$ cat config.mk
export PLATFORM = asap7
export DESIGN_NAME = hazard_unit
export DESIGN_NICKNAME = d
export VERILOG_FILES = /design/src/rtl/hazard_pkg.sv /design/src/rtl/hazard_unit_sat_counter.sv /design/src/rtl/hazard_unit.sv
export SDC_FILE = /design/constraint.sdc
export NUM_CORES = 1
export LEC_CHECK = 0
export BUFFER_PORTS_ARGS = -buffer_cell BUFx4_ASAP7_75t_R
export CORE_MARGIN = 1
export CORE_UTILIZATION = 50
export CORNER = TC
export DETAILED_ROUTE_END_ITERATION = 8
export HOLD_SLACK_MARGIN = 5.0
export PLACE_DENSITY = 0.76
export SLEW_MARGIN = 10
export SYNTH_ARGS = -nofsm -noshare
export SYNTH_HDL_FRONTEND = slang
export SYNTH_SLANG_ARGS = --single-unit
$ cat constraint.sdc
# times in ps, capacitances in fF
create_clock -name clk -period 1010 [get_ports clk]
set_input_delay 101 -clock clk [delete_from_list [all_inputs] [get_ports clk]]
set_output_delay 101 -clock clk [all_outputs]
set_load 3 [all_outputs]
$ cat src/rtl/hazard_pkg.sv
// Shared encodings for the pipeline hazard controller: forward selects,
// the load ResultSrc code and the data-memory wait FSM states.
package hazard_pkg;

  localparam logic [1:0] FWD_RF   = 2'b00;
  localparam logic [1:0] FWD_W    = 2'b01;
  localparam logic [1:0] FWD_M    = 2'b10;

  localparam logic [1:0] RES_LOAD = 2'b01;

  typedef enum logic [1:0] {
    IDLE = 2'd0,
    WAIT = 2'd1,
    ERR  = 2'd2
  } mem_state_t;

endpackage

$ cat src/rtl/hazard_unit_sat_counter.sv
// Event counter that sticks at all-ones instead of wrapping.
module sat_counter #(
  parameter int COUNT_W = 16
) (
  input  logic               clk,
  input  logic               rst,
  input  logic               inc,
  output logic [COUNT_W-1:0] count
);

  always_ff @(posedge clk or negedge rst) begin
    if (!rst) begin
      count <= '0;
    end else if (inc && (count != '1)) begin
      count <= count + 1'b1;
    end
  end

endmodule

$ cat src/rtl/hazard_unit.sv
// Hazard controller for the 5-stage RV32I pipeline: forwarding, load-use and
// interlock stalls, branch flush, data-memory wait/timeout and event counters.
module hazard_unit
  import hazard_pkg::*;
#(
  parameter int REG_ADDR_W   = 5,
  parameter bit FWD_EN       = 1'b1,
  parameter int MAX_MEM_WAIT = 15,
  parameter int COUNT_W      = 16
) (
  input  logic                  clk,
  input  logic                  rst,
  input  logic [REG_ADDR_W-1:0] Rs1D_i,
  input  logic [REG_ADDR_W-1:0] Rs2D_i,
  input  logic [REG_ADDR_W-1:0] Rs1E_i,
  input  logic [REG_ADDR_W-1:0] Rs2E_i,
  input  logic [REG_ADDR_W-1:0] RdE_i,
  input  logic [REG_ADDR_W-1:0] RdM_i,
  input  logic [REG_ADDR_W-1:0] RdW_i,
  input  logic                  RegWriteE_i,
  input  logic                  RegWriteM_i,
  input  logic                  RegWriteW_i,
  input  logic [1:0]            ResultSrcE_i,
  input  logic                  PCSrcE_i,
  input  logic                  MemReqM_i,
  input  logic                  MemAckM_i,
  output logic                  StallF_o,
  output logic                  StallD_o,
  output logic                  StallE_o,
  output logic                  StallM_o,
  output logic                  FlushD_o,
  output logic                  FlushE_o,
  output logic                  FlushW_o,
  output logic [1:0]            ForwardAE_o,
  output logic [1:0]            ForwardBE_o,
  output logic                  MemErr_o,
  output logic [COUNT_W-1:0]    StallCnt_o,
  output logic [COUNT_W-1:0]    FlushCnt_o
);

  localparam int WAIT_W = $clog2(MAX_MEM_WAIT + 1) + 1;

  function automatic logic hits(input logic we,
                                input logic [REG_ADDR_W-1:0] rd,
                                input logic [REG_ADDR_W-1:0] rs);
    return we && (rd != '0) && (rd == rs);
  endfunction

  mem_state_t        stateReg;
  logic [WAIT_W-1:0] waitCnt;
  logic              memErrReg;
  logic              memStall, holdAll, loadUse, interlock, rawStall, flushInc;

  assign memStall = MemReqM_i & ~MemAckM_i;
  assign holdAll  = memStall | (stateReg == ERR);

  generate
    if (FWD_EN) begin : gFwd
      always_comb begin
        ForwardAE_o = FWD_RF;
        ForwardBE_o = FWD_RF;
        if (hits(RegWriteM_i, RdM_i, Rs1E_i))      ForwardAE_o = FWD_M;
        else if (hits(RegWriteW_i, RdW_i, Rs1E_i)) ForwardAE_o = FWD_W;
        if (hits(RegWriteM_i, RdM_i, Rs2E_i))      ForwardBE_o = FWD_M;
        else if (hits(RegWriteW_i, RdW_i, Rs2E_i)) ForwardBE_o = FWD_W;
      end
    end else begin : gNoFwd
      assign ForwardAE_o = FWD_RF;
      assign ForwardBE_o = FWD_RF;
    end
  endgenerate

  assign loadUse = FWD_EN && (ResultSrcE_i == RES_LOAD) && (RdE_i != '0) &&
                   ((RdE_i == Rs1D_i) || (RdE_i == Rs2D_i));

  assign interlock = !FWD_EN && (
    hits(RegWriteE_i, RdE_i, Rs1D_i) || hits(RegWriteE_i, RdE_i, Rs2D_i) ||
    hits(RegWriteM_i, RdM_i, Rs1D_i) || hits(RegWriteM_i, RdM_i, Rs2D_i) ||
    hits(RegWriteW_i, RdW_i, Rs1D_i) || hits(RegWriteW_i, RdW_i, Rs2D_i));

  assign rawStall = loadUse | interlock;

  // A memory wait (or timeout) freezes everything, so a taken branch in E is
  // simply held and redirects once the wait clears.
  always_comb begin
    StallF_o = 1'b0;
    StallD_o = 1'b0;
    StallE_o = 1'b0;
    StallM_o = 1'b0;
    FlushD_o = 1'b0;
    FlushE_o = 1'b0;
    FlushW_o = 1'b0;
    if (holdAll) begin
      StallF_o = 1'b1;
      StallD_o = 1'b1;
      StallE_o = 1'b1;
      StallM_o = 1'b1;
      FlushW_o = 1'b1;
    end else begin
      StallF_o = rawStall & ~PCSrcE_i;
      StallD_o = rawStall & ~PCSrcE_i;
      FlushD_o = PCSrcE_i;
      FlushE_o = PCSrcE_i | rawStall;
    end
  end

  // Timeout fires on the edge where the count reaches MAX_MEM_WAIT; an ack in
  // that same cycle takes priority.
  always_ff @(posedge clk or negedge rst) begin
    if (!rst) begin
      stateReg  <= IDLE;
      waitCnt   <= '0;
      memErrReg <= 1'b0;
    end else begin
      case (stateReg)
        IDLE: begin
          waitCnt <= '0;
          if (memStall) stateReg <= WAIT;
        end
        WAIT: begin
          if (MemAckM_i) begin
            stateReg <= IDLE;
            waitCnt  <= '0;
          end else begin
            waitCnt <= waitCnt + 1'b1;
            if ((waitCnt + 1'b1) == WAIT_W'(MAX_MEM_WAIT)) begin
              stateReg  <= ERR;
              memErrReg <= 1'b1;
            end
          end
        end
        default: begin
          stateReg  <= ERR;
          memErrReg <= 1'b1;
        end
      endcase
    end
  end

  assign MemErr_o = memErrReg;
  assign flushInc = FlushE_o & PCSrcE_i;

  sat_counter #(.COUNT_W(COUNT_W)) uStallCnt (
    .clk   (clk),
    .rst   (rst),
    .inc   (StallF_o),
    .count (StallCnt_o)
  );

  sat_counter #(.COUNT_W(COUNT_W)) uFlushCnt (
    .clk   (clk),
    .rst   (rst),
    .inc   (flushInc),
    .count (FlushCnt_o)
  );

endmodule

$ cat asap7_excerpts/config.mk
# Some lines of asap7/config.mk
# The design's config.mk overrides what is set with ?=.
export DONT_USE_CELLS          = *x1p*_ASAP7* *xp*_ASAP7*
export DONT_USE_CELLS          += SDF* ICG*
export PLACE_DENSITY ?= 0.60
export MIN_ROUTING_LAYER       ?= M2
export MIN_CLK_ROUTING_LAYER   ?= M4
export MAX_ROUTING_LAYER       ?= M7
$ cat asap7_excerpts/tech.lef
# Some lines of asap7/lef/asap7_tech_1x_201209.lef
LAYER M1
  TYPE ROUTING ;
  DIRECTION VERTICAL ;
  PITCH 0.036 ;
  WIDTH 0.018 ;
END M1
LAYER M2
  TYPE ROUTING ;
  DIRECTION HORIZONTAL ;
  WIDTH 0.018 ;
  PITCH 0.045 0.036 ;
END M2
LAYER M3
  TYPE ROUTING ;
  DIRECTION VERTICAL ;
  PITCH 0.036 ;
  WIDTH 0.018 ;
END M3
LAYER M4
  TYPE ROUTING ;
  DIRECTION HORIZONTAL ;
  PITCH 0.048 ;
  WIDTH 0.024 ;
END M4
LAYER M5
  TYPE ROUTING ;
  DIRECTION VERTICAL ;
  PITCH 0.048 ;
  WIDTH 0.024 ;
END M5
LAYER M6
  TYPE ROUTING ;
  DIRECTION HORIZONTAL ;
  PITCH 0.064 ;
  WIDTH 0.032 ;
END M6
LAYER M7
  TYPE ROUTING ;
  DIRECTION VERTICAL ;
  PITCH 0.064 ;
  WIDTH 0.032 ;
  TYPE ROUTING ;
  DIRECTION VERTICAL ;
END M7
# Some lines of asap7/lef/asap7sc7p5t_28_R_1x_220121a.lef
SITE asap7sc7p5t
  CLASS CORE ;
  SIZE 0.054 BY 0.270 ;
END asap7sc7p5t
$ cat asap7_excerpts/setRC.tcl
# Some lines of asap7/setRC.tcl
# Resistance in kohm and capacitance in fF, per um of wire. Final timing uses extracted values instead.
set_layer_rc -layer M2 -resistance 4.62311E-02 -capacitance 1.84542E-01
set_layer_rc -layer M3 -resistance 3.63251E-02 -capacitance 1.53955E-01
set_layer_rc -layer M4 -resistance 2.03083E-02 -capacitance 1.89434E-01
set_layer_rc -layer M5 -resistance 1.93005E-02 -capacitance 1.71593E-01
set_layer_rc -layer M6 -resistance 1.18619E-02 -capacitance 1.76146E-01
set_layer_rc -layer M7 -resistance 1.25311E-02 -capacitance 1.47030E-01
set_wire_rc -signal -resistance 3.23151E-02 -capacitance 1.73323E-01
set_wire_rc -clock -resistance 5.13971E-02 -capacitance 1.44549E-01
$ cat asap7_excerpts/cells.lib
/* Excerpt of the cell library that the flow read, with its values unchanged. It holds, for a
   selection of cell families, the type with the most instances after synthesis of the first run.
   Some cells of the worst setup path after layout of the first run are included. Some of that
   path's arcs have their delay table, in full. Where several tables fit an arc's edges, the slowest
   sets its delay; tables that set no delay on this path are left out. Units and nominal conditions,
   the same in each file, are given once. Other cells, attributes and tables are omitted. */
/* asap7/lib/NLDM/asap7sc7p5t_AO_RVT_TT_nldm_211120.lib.gz */
library (asap7sc7p5t_AO_RVT_TT_nldm_211120) {
  delay_model : table_lookup;
  capacitive_load_unit (1,ff);
  leakage_power_unit : "1pW";
  time_unit : "1ps";
  voltage_unit : "1V";
  nom_temperature : 25;
  nom_voltage : 0.7;
  operating_conditions (PVT_0P7V_25C) {
    process : 1;
    temperature : 25;
    voltage : 0.7;
  }
  lu_table_template (delay_template_7x7_x1) {
    variable_1 : input_net_transition;
    variable_2 : total_output_net_capacitance;
  }
  cell (AOI21x1_ASAP7_75t_R) {
    area : 0.11664;
    pin (Y) {
      direction : output;
      function : "(!A1 * !B) + (!A2 * !B)";
      timing () {
        related_pin : "B";
        timing_sense : negative_unate;
        timing_type : combinational;
        when : "(A1 * !A2)";
        cell_rise (delay_template_7x7_x1) {
          index_1 ("5, 10, 20, 40, 80, 160, 320");
          index_2 ("0.36, 0.72, 1.44, 2.88, 5.76, 11.52, 23.04");
          values ( \
            "8.80199, 10.2761, 13.1697, 18.8431, 30.0584, 52.3643, 96.8933", \
            "10.3047, 11.7541, 14.7002, 20.4118, 31.6265, 53.9589, 98.4339", \
            "13.0771, 14.8806, 17.9231, 23.5692, 34.8207, 57.2122, 101.641", \
            "16.8376, 19.17, 23.2923, 30.0869, 41.5055, 63.7484, 108.211", \
            "21.7051, 24.8988, 30.3837, 39.5375, 54.1464, 77.5279, 121.396", \
            "28.1571, 32.4026, 39.7459, 52.1511, 71.3536, 102.296, 149.052", \
            "36.7224, 42.3474, 52.0501, 68.4358, 94.4841, 135.466, 197.9" \
          );
        }
      }
    }
    pin (A1) {
      direction : input;
      capacitance : 1.11252;
    }
    pin (A2) {
      direction : input;
      capacitance : 0.963289;
    }
    pin (B) {
      direction : input;
      capacitance : 1.13437;
    }
  }
}
/* asap7/lib/NLDM/asap7sc7p5t_INVBUF_RVT_TT_nldm_220122.lib.gz */
library (asap7sc7p5t_INVBUF_RVT_TT_nldm_211120) {
  cell (INVx1_ASAP7_75t_R) {
    area : 0.04374;
    leakage_power () {
      value : 51.1588;
    }
    pin (Y) {
      direction : output;
      function : "!A";
    }
    pin (A) {
      direction : input;
      capacitance : 0.619928;
    }
  }
}
/* asap7/lib/NLDM/asap7sc7p5t_SEQ_RVT_TT_nldm_220123.lib */
library (asap7sc7p5t_SEQ_RVT_TT_nldm_220123) {
  lu_table_template (delay_template_7x7) {
    variable_1 : input_net_transition;
    variable_2 : total_output_net_capacitance;
  }
  cell (DFFASRHQNx1_ASAP7_75t_R) {
    area : 0.37908;
    leakage_power () {
      value : 288.555;
    }
    pin (QN) {
      direction : output;
      function : "IQN";
      timing () {
        related_pin : "CLK";
        timing_sense : non_unate;
        timing_type : rising_edge;
        cell_rise (delay_template_7x7) {
          index_1 ("5, 10, 20, 40, 80, 160, 320");
          index_2 ("0.72, 1.44, 2.88, 5.76, 11.52, 23.04, 46.08");
          values ( \
            "51.286, 56.4726, 65.0016, 79.1087, 103.387, 149.391, 240.437", \
            "53.0107, 58.1956, 66.7304, 80.8384, 105.117, 151.12, 242.151", \
            "56.3661, 61.5683, 70.0939, 84.197, 108.496, 154.343, 245.679", \
            "61.9452, 67.1315, 75.668, 89.7751, 114.05, 160.054, 251.087", \
            "69.8395, 75.034, 83.5705, 97.6775, 121.97, 167.944, 259.157", \
            "80.5917, 85.7686, 94.3048, 108.414, 132.658, 178.637, 269.669", \
            "94.6007, 99.7828, 108.309, 122.414, 146.703, 192.672, 283.54" \
          );
        }
      }
    }
    pin (CLK) {
      direction : input;
      capacitance : 0.462899;
    }
    pin (D) {
      direction : input;
      capacitance : 0.561679;
    }
    pin (RESETN) {
      direction : input;
      capacitance : 0.73979;
    }
    pin (SETN) {
      direction : input;
      capacitance : 1.07945;
    }
    ff (IQN,IQNN) {
      clear : "!SETN";
      clocked_on : "CLK";
      next_state : "!D";
      preset : "!RESETN";
    }
  }
}
/* asap7/lib/NLDM/asap7sc7p5t_SIMPLE_RVT_TT_nldm_211120.lib.gz */
library (asap7sc7p5t_SIMPLE_RVT_TT_nldm_211120) {
  cell (NOR2x1_ASAP7_75t_R) {
    area : 0.08748;
    leakage_power () {
      value : 82.0628;
    }
    pin (Y) {
      direction : output;
      function : "(!A * !B)";
    }
    pin (A) {
      direction : input;
      capacitance : 1.00136;
    }
    pin (B) {
      direction : input;
      capacitance : 1.01718;
    }
  }
  cell (OR3x1_ASAP7_75t_R) {
    area : 0.08748;
    leakage_power () {
      value : 98.7865;
    }
    pin (Y) {
      direction : output;
      function : "(A) + (B) + (C)";
    }
    pin (A) {
      direction : input;
      capacitance : 0.591509;
    }
    pin (B) {
      direction : input;
      capacitance : 0.553062;
    }
    pin (C) {
      direction : input;
      capacitance : 0.553348;
    }
  }
  cell (XNOR2x2_ASAP7_75t_R) {
    area : 0.16038;
    leakage_power () {
      value : 236.537;
    }
    pin (Y) {
      direction : output;
      function : "(A * B) + (!A * !B)";
    }
    pin (A) {
      direction : input;
      capacitance : 0.972655;
    }
    pin (B) {
      direction : input;
      capacitance : 0.940348;
    }
  }
}
**Yosys cells after proc, flatten, opt, wreduce, memory -nomap -nowiden**

Index checks and enable logic that the tools add are counted.
Widths: inputs -> output; s select.

- $add $sub $neg: 3
- Multiply operators: 0
- Div/mod/pow operators: 0
- $lt $le $gt $ge: 0
- Equal/unequal tests: 16
- Shift operators: 0
- Multiplexer cells: 17
- Bitwise operators: 8
- Reductions and logical operators: 18

Operators by type and width:

| operator | number |
|---|---|
| $add 16x1->16 const B | 2 |
| $ne 16x16->1 const B | 2 |
| $eq 5x5->1 | 6 |
| $reduce_bool 5->1 | 3 |
| $logic_and 1x1->1 | 10 |
| $mux 2 | 5 |
| $pmux 5 s2 | 1 |
| $mux 1 | 8 |
| $ne 2x2->1 const B | 3 |
| $add 5x1->5 const B | 1 |
| $eq 5x4->1 const B | 1 |
| $mux 5 | 1 |
| $eq 2x1->1 const B | 2 |
| $pmux 2 s2 | 1 |
| $and 1x1->1 | 3 |
| $ne 3x3->1 const B | 1 |
| $not 1->1 | 3 |
| $reduce_and 3->1 | 1 |
| $eq 2x2->1 const B | 1 |
| $logic_not 2->1 | 1 |
| $or 1x1->1 | 2 |
| $pmux 1 s2 | 1 |
| $reduce_and 2->1 | 1 |
| $reduce_bool 2->1 | 1 |
| $logic_or 1x1->1 | 1 |

- Register bits after elaboration: 40
- Bits in latches: 0
- RAM bits: 0
- Bits in read-only memories: 0
- Bits of input ports: 45
- Output and inout port bits: 44
- Logic and storage cells: 67
- Memories: 0

**Depth between registers and ports, before layout**

Gate-level depths: netlist of the first run.

- Depth in word-level cells: 7
- Depth in mapped cells: 8
- Mapped depth without buffers: 6

**Modules after synthesis**

Synthesis of the first run repeated with hierarchy kept, for this count alone.

- Cells, all modules: 260
- Area total of the unflattened synthesis: 37.908 µm²

Modules (own cells, without submodules):

| module | instances | cells an instance | area each (µm²) | seq. area each (µm²) |
|---|---|---|---|---|
| sat_counter | 2 | 79 | 12.101 | 6.065 |
| hazard_unit | 1 | 102 | 13.705 | 3.033 |

**Least setup slack after synthesis of the first run**

OpenSTA, ideal clock, no wires.

- Kind: in2out
- Start point: input port RdE_i[0]
- End point: output port StallF_o
- Data arrival time: 265.3 ps
- Data required time: 909.0 ps
- Slack: 643.7 ps
- Cell stages on the path: 6
- Path buffers: 1
- Cell sequence: XNOR2x2 > AND5x1 > OA21x2 > AOI21x1 > INVx1 > BUFx2

- Cells in the longest elaborated chain, start to end: 5
- Elaborated cells on any way between the ends: 8
- Those cells by class: eq/ne (2); mux (1); bitwise (1); reduce/logical (4)

Ends and longest elaborated chain:

| what | RTL line | source |
|---|---|---|
| start, declared | hazard_unit.sv:17 | `input logic [REG_ADDR_W-1:0] RdE_i,` |
| $eq 5x5->1 / $reduce_bool 5->1 (equally long branches) | hazard_unit.sv:74, hazard_unit.sv:73 |  |
| $logic_or 1x1->1 / $logic_and 1x1->1 (equally long branches) | hazard_unit.sv:74, hazard_unit.sv:73 |  |
| $logic_and 1x1->1 (*) | hazard_unit.sv:73 | `assign loadUse = FWD_EN && (ResultSrcE_i == RES_LOAD) && (RdE_i != '0) &&` |
| $and 1x1->1 (*) | -- |  |
| $mux 1 (*) | -- |  |
| end, declared | hazard_unit.sv:27 | `output logic StallF_o,` |

Every way passes the cells marked *; elsewhere a longest branch is shown, timed or not.

**Final worst setup path of the first run**

- Start point: register stateReg[1]
- End point: output port StallD_o

- Cells in the longest elaborated chain, start to end: 3

Ends and longest elaborated chain:

| what | RTL line | source |
|---|---|---|
| start, declared | hazard_unit.sv:49 | `mem_state_t stateReg;` |
| start signal, assigned | hazard_unit.sv:111 | `stateReg <= IDLE;` |
| start signal, assigned | hazard_unit.sv:118 | `if (memStall) stateReg <= WAIT;` |
| start signal, assigned | hazard_unit.sv:122 | `stateReg <= IDLE;` |
| $eq 2x2->1 | hazard_unit.sv:55 | `assign holdAll = memStall \| (stateReg == ERR);` |
| $or 1x1->1 | hazard_unit.sv:55 |  |
| $mux 1 | hazard_unit.sv:93 | `if (holdAll) begin` |
| end, declared | hazard_unit.sv:28 | `output logic StallD_o,` |

No other way between the ends.

**The excerpt's cells in the synthesized netlist of the first run**

Instances and area:

| cell type | number | total area (µm²) |
|---|---|---|
| INVx1 | 46 | 2.012 |
| XNOR2x2 | 45 | 7.217 |
| DFFASRHQNx1 | 40 | 15.163 |
| NOR2x1 | 15 | 1.312 |
| OR3x1 | 15 | 1.312 |
| AOI21x1 | 6 | 0.700 |
| types not in the excerpt (23) | 90 | 9.594 |
| all cells | 257 | 37.310 |

**Slew, load and delay along the final worst setup path of the first run**

With extracted wires. A load is pins plus wire; the timer also models wire resistance, so a delay can differ from the table's value at that load.

- Kind: reg2out
- Clock arrival at the launching flip-flop: 54.7 ps

Arc by arc:

| cell type | arc | edges | input wire delay (ps) | slew at the input (ps) | fanout | load capacitance (fF) | cell delay (ps) |
|---|---|---|---|---|---|---|---|
| DFFASRHQNx1 | CLK -> QN | rise -> rise | 0.0 | 39.7 | 8 | 7.82 | 98.0 |
| INVx1 | A -> Y | rise -> fall | 0.9 | 83.2 | 4 | 2.45 | 30.7 |
| AO22x1 | A2 -> Y | fall -> fall | 0.1 | 35.8 | 6 | 5.23 | 48.9 |
| AOI21x1 | B -> Y | fall -> rise | 0.3 | 42.7 | 4 | 3.27 | 32.2 |
| INVx1 | A -> Y | rise -> fall | 0.2 | 40.9 | 2 | 1.66 | 18.8 |
| BUFx4 | A -> Y | fall -> fall | 0.3 | 21.4 | 1 | 3.29 | 32.4 |

- Data arrival time: 317.9 ps
- Data required time: 909.0 ps
- Slack: 591.1 ps

==> flow_metrics.py, run 1 <==
metrics = {
    "detailed_routing": {
        "wl_um": 685,
        "ant_nets": 0,
        "vias_per_cell": 5.89,
        "first_pass_iters": 3,
        "vias": 2628,
        "drcViolationCount": 0,
        "drtIter0Drc": 54,
        "wl_per_cell_um": 1.54,
    },
    "worst_setup_path": {
        "cpPeakStageDelay_ps": 98,
        "cpMostUsedCell": "INVx1",
        "ff2ff_path_depth": 6,
        "end_kind": "primary output",
        "worstReg2RegStart": "uStallCnt.count[2]$_DFFE_PN0P_",
        "cp-start-kind": "flip-flop",
        "crit_type": "reg -> out",
        "critPathRequiredTime_ps": 909,
        "cp_top_family": "flip-flops",
        "crit_chain": "INVx1 -> AO22x1 -> AOI21x1 -> INVx1 -> BUFx4",
        "cp_num_buf_inv": 3,
        "r2r_slack_ps": 632,
        "cp_max_fo": 8,
        "crit_arrival_ps": 318,
        "crit_slowest_cell": "DFFASRHQNx1",
        "r2r_end": "uStallCnt.count[9]$_DFFE_PN0P_",
    },
    "synthesis": {
        "ys_seq_area_frac": 0.406,
        "syn_area_um2": 37.3,
        "yosysTopAreaCell": "DFFASRHQNx1",
        "synthCells": 257,
        "ys_types": 29,
        "synth_seq_cells": 40,
        "ys_warn_count": 1,
        "synth_area_leaders": "DFFASRHQNx1, XNOR2x2, INVx1",
        "synth.avg_cell_area_um2": 0.145,
        "synth_top_area_frac": 0.406,
    },
    "clocking": {
        "tritoncts": "done",
        "clkTransAtPathRegs_ps": 42,
        "ctsHoldBuffers": 0,
        "cts_num_sinks": 40,
        "cts_resized": 0,
        "clock_latency_ps": 56,
        "cts_buffer_depth": 2,
        "htree_levels": 2,
        "cts_inserted_buffers": 5,
        "cts_setup_buffers": 0,
        "cts_root_buf": "BUFx2",
    },
    "power_and_ir_drop": {
        "power_frac_seq": 0.471,
        "vdd_ir_drop_max_mv": 0.454,
        "combPwrFrac": 0.206,
        "p_per_area_nw_per_um2": 1490,
        "clockPowerShare": 0.323,
        "swShare": 0.314,
        "switchingPower_mw": 0.0233,
        "p_int_mw": 0.0507,
        "p_leak_nw": 46.3,
    },
    "sta": {
        "finalCriticalPeriod_ps": 419,
        "relSlewSlack": 0.702,
        "rsz0062_at_grt": "no",
        "finalHoldViolations": 0,
        "holdWs_ps": 52.7,
        "setup_viol": 0,
        "worst_clock_skew_ps": 6.23,
        "max_freq_ghz": 2.39,
        "tightestPinTransition_ps": 95.5,
        "maxSlewViolCount": 0,
        "fin_setup_tns_ps": 0,
        "worst_slack_ps": 591,
        "period_share": 0.415,
    },
    "die": {
        "die_h_um": 10.6,
        "core_region_area_um2": 71.9,
        "rows": 31,
        "dieWidth_um": 10.6,
        "start_util": 0.519,
        "ioPinCount": 89,
        "dieArea_um2": 113,
    },
    "finish": {
        "antenna_cells": 0,
        "syn_to_final_growth_pct": 33.4,
        "final_common_cell": "BUFx4",
        "drive_gt1_frac": 0.438,
        "mostFrequentLayoutCells": "BUFx4, INVx1, XNOR2x2",
        "nNetsFinal": 428,
        "nFillCells": 408,
    },
    "global_routing": {
        "grt_usage": 0.0786,
        "gr-total-overflow": 0,
        "grt_start_max_net_pins": 41,
        "grt_pass1_vias": 2646,
        "grt_pass1_wl_mm": 1.15,
    },
    "run_status": {
        "outcome": "finished, final reports clean",
    },
    "placement": {
        "dp_hpwl_um": 572,
        "place_congestion": 0.558,
        "pre_cts_ws_ps": 618,
        "port-buffer-count": 87,
    },
    "worst_hold_path": {
        "hold_path_class": "in -> async",
    },
    "run": {
        "drv_cap": 0,
    },
}
-- worst reg2reg max path, stage delays in order, from the launching register on --
cell and delay [ps]:
DFFASRHQNx1 81, OR4x2 56, OR5x1 53, OR5x1 47
OA211x2 60, AND3x1 37, XNOR2x2 30
-- registers in the layout (all words and copies together) (netlist names) --
| name | cells |
|---|---|
| MemErr_o | 1 |
| stateReg | 2 |
| uFlushCnt.count | 16 |
| uStallCnt.count | 16 |
| waitCnt | 5 |
-- power by group through the flow --
stage                     combinational, mW  clock, mW  sequential, mW
after floorplan                     0.00784          0          0.0362
after global placement               0.0151          0          0.0362
after detailed placement             0.0152          0          0.0362
after CTS                            0.0153     0.0243          0.0349
after global routing                 0.0159     0.0256          0.0349
final                                0.0152     0.0239          0.0349
-- per-layer routing --
metal	GRT usage	wire, um	share of wire
M7	0	0	0
M6	0	0	0
M5	0.0233	28	0.041
M4	0.0472	87	0.13
M3	0.149	317	0.46
M2	0.167	250	0.36
-- worst max-delay path by stage --
stage,startpoint,endpoint,cells after the start
6_report,stateReg[1]$_DFFE_PN0P_,StallD_o,5
5_1_grt,stateReg[1]$_DFFE_PN0P_,StallD_o,5
4_1_cts,stateReg[1]$_DFFE_PN0P_,StallD_o,5
3_3_place_gp,RdE_i[2],StallF_o,7
3_5_place_dp,RdE_i[2],StallD_o,7
2_1_floorplan,RdE_i[0],StallF_o,6
-- per-stage QoR --
step	utilization	cell area, um2	instances	total power [mW]
finish	0.692	49.8	446	0.0740
global route	0.692	49.8	446	0.0764
CTS	0.692	49.8	446	0.0744
detailed placement	0.684	49.1	438	0.0515
global placement	0.684	49.1	438	0.0513
floorplan	-	39.0	296	0.0441
-- synth_stat cells (all sizes together) --
| cell | n |
|---|---|
| XNOR2 | 51 |
| INV | 47 |
| DFFASRHQN | 40 |
| NOR2 | 15 |
| OR3 | 15 |
| OAI21 | 11 |
| OR4 | 10 |
| AND3 | 9 |
| AND2 | 8 |
| BUF | 7 |
| NAND2 | 7 |
| AND4 | 6 |
| AOI21 | 6 |
| OR5 | 5 |
| AND5 | 4 |
| AO21 | 4 |
| OA21 | 4 |
| OR2 | 3 |
| OA211 | 2 |
| AO221 | 1 |
| AO22 | 1 |
| TIEHI | 1 |
-- logic make-up (layout without fill, tap and decap cells) --
group,Yosys count,count (layout),share of synthesized area
and+or+nand+nor,82,82,0.212
buffers and inverters,54,142,0.0711
xor gates and xnor gates,51,51,0.222
DFF,40,40,0.406
AOI/OAI and AO/OA,29,29,0.0875
other,1,40,0.00117
-- layout make-up --
type / instances / area, um2 / share of cell area
clock buffers: 5 / 0.365 / 0.00732
clock inverters: 3 / 0.277 / 0.00557
inverters: 47 / 2.07 / 0.0416
multi-input cells: 162 / 19.4 / 0.391
flip-flops and latches: 40 / 15.2 / 0.305
well taps: 62 / 1.81 / 0.0363
tie cells: 40 / 1.75 / 0.0352
repair buffers: 87 / 8.88 / 0.178
Note: power is estimated with default switching activity, not from simulation.
==> run 2, diff against run 1 <==
--- a/config.mk
+++ b/config.mk
@@ -7,11 +7,11 @@
 export LEC_CHECK = 0
 export BUFFER_PORTS_ARGS = -buffer_cell BUFx4_ASAP7_75t_R
 export CORE_MARGIN = 1
-export CORE_UTILIZATION = 50
+export CORE_UTILIZATION = 48
 export CORNER = TC
 export DETAILED_ROUTE_END_ITERATION = 8
 export HOLD_SLACK_MARGIN = 5.0
-export PLACE_DENSITY = 0.76
+export PLACE_DENSITY = 0.77
 export SLEW_MARGIN = 10
 export SYNTH_ARGS = -nofsm -noshare
 export SYNTH_HDL_FRONTEND = slang
==> constraint.sdc (replaced) <==
# times in ps, capacitances in fF
create_clock -name clk -period 340 [get_ports clk]
set_input_delay 34 -clock clk [delete_from_list [all_inputs] [get_ports clk]]
set_output_delay 34 -clock clk [all_outputs]
set_load 3 [all_outputs]
==> run 2 against run 1 <==
  * First-iteration DRC count down 43%
  * Count of clock-buffer cells in the layout up 1
  * Largest cell class unchanged
  * Sequential power grew to 3.0 times the previous value
  * Register-to-register slack worse by 630 ps
==> flow_metrics.py, run 2 (same netlist as run 1, synthesis figures left out) <==
metrics = {
    "run_status": {
        "outcome": "finished, final reports clean",
    },
    "clocking": {
        "cts_root_buf": "BUFx2",
        "clock_latency_ps": 55,
        "clkTransAtPathRegs_ps": 38,
        "htree_levels": 2,
        "tritoncts": "done",
        "cts_inserted_buffers": 5,
        "cts_num_sinks": 40,
        "cts_buffer_depth": 2,
        "cts_resized": 0,
    },
    "worst_setup_path": {
        "cpPeakStageDelay_ps": 69,
        "cpMostUsedCell": "OR5x1",
        "cp_max_fo": 7,
        "critPathRequiredTime_ps": 383,
        "cp_num_buf_inv": 0,
        "crit_slowest_cell": "DFFASRHQNx1",
        "crit_type": "reg -> reg",
        "cp-start-kind": "flip-flop",
        "cp_top_family": "simple AND/OR/NAND/NOR gates",
        "end_kind": "flip-flop",
        "crit_arrival_ps": 379,
        "crit_chain": "OR4x2 -> OR5x1 -> OR5x1 -> OA211x2 -> AND3x1 -> XNOR2x2",
    },
    "detailed_routing": {
        "vias": 2753,
        "drt-m2-wl_um": 241,
        "wl_um": 721,
        "wl_m4_um": 86,
        "ant_nets": 0,
        "wl_per_cell_um": 1.53,
        "first_pass_iters": 3,
        "vias_per_cell": 5.86,
        "route.m3.wl_um": 353,
        "drcViolationCount": 0,
        "drtIter0Drc": 31,
    },
    "sta": {
        "finalHoldViolations": 0,
        "rsz0062_at_grt": "yes",
        "worst_clock_skew_ps": 5.40,
        "fin_setup_tns_ps": 0,
        "period_share": 0.989,
        "maxSlewViolCount": 0,
        "setup_viol": 0,
        "relSlewSlack": 0.708,
        "worst_slack_ps": 3.78,
        "tightestPinTransition_ps": 93.3,
        "max_freq_ghz": 2.97,
        "finalCriticalPeriod_ps": 336,
    },
    "finish": {
        "nNetsFinal": 450,
        "final_common_cell": "BUFx4",
        "antenna_cells": 0,
        "syn_to_final_growth_pct": 38.8,
        "mostFrequentLayoutCells": "BUFx4, INVx1, XNOR2x2",
        "reg_top3": "uFlushCnt.count (16), uStallCnt.count (16), waitCnt (5)",
        "drive_gt1_frac": 0.468,
    },
    "global_routing": {
        "grt_usage": 0.0801,
        "grt_start_max_net_pins": 39,
        "grt_pass1_vias": 2754,
        "gr-total-overflow": 0,
        "grt_pass1_wl_mm": 1.20,
    },
    "power_and_ir_drop": {
        "combPwrFrac": 0.205,
        "p_leak_nw": 50.3,
        "power_mw": 0.225,
        "switchingPower_mw": 0.0656,
        "swShare": 0.292,
        "p_per_area_nw_per_um2": 4340,
        "power_frac_seq": 0.461,
        "p_int_mw": 0.159,
        "clockPowerShare": 0.333,
        "vdd_ir_drop_max_mv": 1.88,
    },
    "placement": {
        "port-buffer-count": 87,
        "pre_cts_ws_ps": -4.01,
        "dp_hpwl_um": 600,
        "place_congestion": 0.554,
    },
    "die": {
        "ioPinCount": 89,
        "core_region_area_um2": 75.6,
        "start_util": 0.494,
        "dieArea_um2": 117,
        "dieWidth_um": 10.8,
        "rows": 32,
        "die_h_um": 10.8,
    },
    "run": {
        "drv_cap": 0,
    },
    "worst_hold_path": {
        "hold_path_class": "in -> async",
    },
}
==> run 2: worst min-delay path, delay by kind of cell <==
family	cells	cell delay [ps]
buf+inv	3	76
==> run 2: final cells by class <==
| cell class | count | area (um2) |
|---|---|---|
| Clock inverter | 2 | 0.175 |
| Inverter | 47 | 2.07 |
| Multi-Input combinational cell | 163 | 19.6 |
| Timing Repair Buffer | 108 | 10.7 |
| Tap cell | 64 | 1.87 |
| Sequential cell | 40 | 15.2 |
| Clock buffer | 6 | 0.539 |
| Fill cell | 402 | 23.8 |
| Tie cell | 40 | 1.75 |
==> run 2: repair_timing <==
item                       CTS  global route
setup buffers                1             1
pin swaps                    1             1
setup endpoints to repair    5             6
gates cloned                 1             0
hold buffers                 4             0
hold endpoints to repair    41             0
==> run 2: path summary, 6_finish.rpt <==
check                                          startpoint  cells past startpoint                              end  slack (ps)
min reg2reg                        waitCnt[4]$_DFFE_PN0P_                      1           waitCnt[4]$_DFFE_PN0P_          55
min                                                   rst                      3  uFlushCnt.count[14]$_DFFE_PN0P_          16
max in group asynchronous                             rst                      4  uFlushCnt.count[13]$_DFFE_PN0P_         259
max reg2reg                uStallCnt.count[2]$_DFFE_PN0P_                      6   uStallCnt.count[9]$_DFFE_PN0P_           4
max                        uStallCnt.count[2]$_DFFE_PN0P_                      6   uStallCnt.count[9]$_DFFE_PN0P_           4
min in group clk                                MemAckM_i                      4          stateReg[0]$_DFFE_PN0P_          21
==> run 2: routing by layer <==
| layer | vias to the layer above | share of wire | track usage |
|---|---|---|---|
| M4 | 47 | 0.12 | 0.0389 |
| M7 | - | 0 | 0 |
| M2 | 1458 | 0.33 | 0.161 |
| M6 | 0 | 0 | 0 |
| M5 | 0 | 0.054 | 0.0278 |
| M3 | 168 | 0.49 | 0.164 |
| M1 | 1080 | - | - |
==> run 2: power by group through the flow <==
stage | clock (mW) | combinational (mW) | sequential [mW]
after global placement | 0 | 0.0449 | 0.108
after floorplan | 0 | 0.0233 | 0.108
final | 0.0749 | 0.0461 | 0.104
after global routing | 0.0807 | 0.0481 | 0.104
after CTS | 0.0764 | 0.0462 | 0.104
after detailed placement | 0 | 0.0453 | 0.108
==> run 2: through the flow <==
step                 util  hold WS [ps]  area [um2]  cells
detailed placement  0.669          56.2        50.6    456
finish              0.685          16.4        51.8    470
floorplan               -          12.8        39.0    296
CTS                 0.685          19.0        51.8    470
global placement    0.669          56.1        50.6    456
global route        0.685          17.6        51.8    470
==> run 3, diff against run 2 <==
--- a/config.mk
+++ b/config.mk
@@ -5,7 +5,7 @@
 export SDC_FILE = /design/constraint.sdc
 export NUM_CORES = 1
 export LEC_CHECK = 0
-export BUFFER_PORTS_ARGS = -buffer_cell BUFx4_ASAP7_75t_R
+export BUFFER_PORTS_ARGS = -buffer_cell BUFx2_ASAP7_75t_R
 export CORE_MARGIN = 1
 export CORE_UTILIZATION = 48
 export CORNER = TC
==> run 3 against run 2 <==
  * Sequential power about the same
  * Non-clock buffer count decreased by 1
  * Total power decreased by 0.22%
  * Critical endpoint unchanged
  * Largest power group unchanged
==> flow_metrics.py, run 3 (same netlist as run 1, synthesis figures left out) <==
metrics = {
    "finish": {
        "syn_to_final_growth_pct": 32.1,
        "mostFrequentLayoutCells": "BUFx2, INVx1, XNOR2x2",
        "final_util": 0.652,
        "final_area_um2": 49.3,
        "reg_top3": "uFlushCnt.count (16), uStallCnt.count (16), waitCnt (5)",
        "nNetsFinal": 449,
        "drive_gt1_frac": 0.467,
        "final_common_cell": "BUFx2",
        "antenna_cells": 0,
    },
    "worst_setup_path": {
        "crit_start": "uStallCnt.count[3]$_DFFE_PN0P_",
        "worstReg2RegStart": "uStallCnt.count[3]$_DFFE_PN0P_",
        "end_kind": "flip-flop",
        "critPathRequiredTime_ps": 377,
        "cp-start-kind": "flip-flop",
        "cp_max_fo": 5,
        "ff2ff_path_depth": 6,
        "r2r_end": "uStallCnt.count[9]$_DFFE_PN0P_",
        "r2r_slack_ps": 4,
        "crit_arrival_ps": 373,
        "crit_type": "reg -> reg",
        "endpoint": "uStallCnt.count[9]$_DFFE_PN0P_",
    },
    "die": {
        "dieArea_um2": 117,
        "ioPinCount": 89,
        "core_region_area_um2": 75.6,
        "rows": 32,
        "die_h_um": 10.8,
        "start_util": 0.494,
        "dieWidth_um": 10.8,
    },
    "clocking": {
        "cts_inserted_buffers": 5,
        "tritoncts": "done",
        "cts_buffer_depth": 2,
        "cts_num_sinks": 40,
        "cts_root_buf": "BUFx2",
        "clkTransAtPathRegs_ps": 38,
        "htree_levels": 2,
        "clock_latency_ps": 54,
    },
    "detailed_routing": {
        "ant_nets": 0,
        "wl_um": 705,
        "first_pass_iters": 4,
        "vias": 2742,
        "drtIter0Drc": 60,
        "vias_per_cell": 5.85,
        "wl_per_cell_um": 1.50,
        "drcViolationCount": 0,
    },
    "sta": {
        "period_share": 0.988,
        "maxSlewViolCount": 0,
        "setup_viol": 0,
        "fin_setup_tns_ps": 0,
        "tightestPinTransition_ps": 173,
        "relSlewSlack": 0.458,
        "finalHoldViolations": 0,
        "finalCriticalPeriod_ps": 336,
        "worst_clock_skew_ps": 5.84,
        "max_freq_ghz": 2.98,
        "worst_slack_ps": 4.20,
        "rsz0062_at_grt": "yes",
    },
    "worst_hold_path": {
        "hold_path_class": "in -> async",
    },
    "placement": {
        "postPlaceCellArea_um2": 48.0,
        "port-buffer-count": 87,
        "place_congestion": 0.540,
        "dp_hpwl_um": 586,
        "pre_cts_ws_ps": -5.77,
    },
    "power_and_ir_drop": {
        "p_leak_nw": 44.0,
        "power_mw": 0.224,
        "vdd_ir_drop_max_mv": 1.56,
        "p_per_area_nw_per_um2": 4550,
    },
    "global_routing": {
        "grt_usage": 0.0784,
        "grt_pass1_wl_mm": 1.19,
        "gr-total-overflow": 0,
        "grt_start_max_net_pins": 41,
        "grt_pass1_vias": 2809,
    },
    "run": {
        "drv_cap": 0,
    },
    "run_status": {
        "outcome": "finished, final reports clean",
    },
}
## run 3: area by class of cell
| cell class | instances | area (um2) |
|---|---|---|
| Tap cell | 64 | 1.87 |
| Inverter | 47 | 2.07 |
| Clock buffer | 7 | 0.714 |
| Fill cell | 397 | 26.3 |
| Clock inverter | 1 | 0.0729 |
| Multi-Input combinational cell | 163 | 19.6 |
| Tie cell | 40 | 1.75 |
| Sequential cell | 40 | 15.2 |
| Timing Repair Buffer | 107 | 8.08 |
## run 3: through the flow
step                hold WS [ps]  cells
floorplan                   12.8    296
global route                10.4    469
finish                      8.65    469
global placement            58.3    455
detailed placement          58.9    455
CTS                         9.57    468
## run 3: worst min-delay path by stage
stage	start	to	cells after the start
floorplan	rst	MemErr_o$_DFFE_PN0P_	0
CTS	rst	uFlushCnt.count[10]$_DFFE_PN0P_	1
global route	rst	uFlushCnt.count[10]$_DFFE_PN0P_	1
global placement	waitCnt[4]$_DFFE_PN0P_	waitCnt[4]$_DFFE_PN0P_	1
detailed placement	waitCnt[4]$_DFFE_PN0P_	waitCnt[4]$_DFFE_PN0P_	1
finish	rst	uFlushCnt.count[10]$_DFFE_PN0P_	1
## run 3: metal layers
| layer | share of wire | wire [um] | vias up | GRT usage |
|---|---|---|---|---|
| M7 | 0 | 0 | - | 0 |
| M3 | 0.47 | 330 | 157 | 0.155 |
| M1 | - | - | 1082 | - |
| M4 | 0.11 | 79 | 47 | 0.0339 |
| M5 | 0.064 | 45 | 0 | 0.0352 |
| M2 | 0.35 | 248 | 1456 | 0.162 |
| M6 | 0 | 0 | 0 | 0 |
## run 3: power by group
group / switching (mW) / leakage (nW) / internal (mW)
Clock: 0.0444 / 0.895 / 0.0358
Sequential: 0.000725 / 7.34 / 0.103
Combinational: 0.0174 / 35.8 / 0.0227
Total: 0.0625 / 44.0 / 0.162
## run 3: what timing repair did
action,4_1_cts,5_1_grt
pin swaps,1,0
endpoints found under the hold margin,1,0
hold buffers,1,0
setup buffers,3,1
setup endpoints to repair,4,5
resized for setup,0,0
cloned,1,0
## run 3: worst max-delay path: stages (launching register included)
cell and delay, ps:
DFFASRHQNx1 69, OR4x2 53, OR5x1 44, OR5x1 50, OA211x2 46, AND3x1 27
XNOR2x2 30
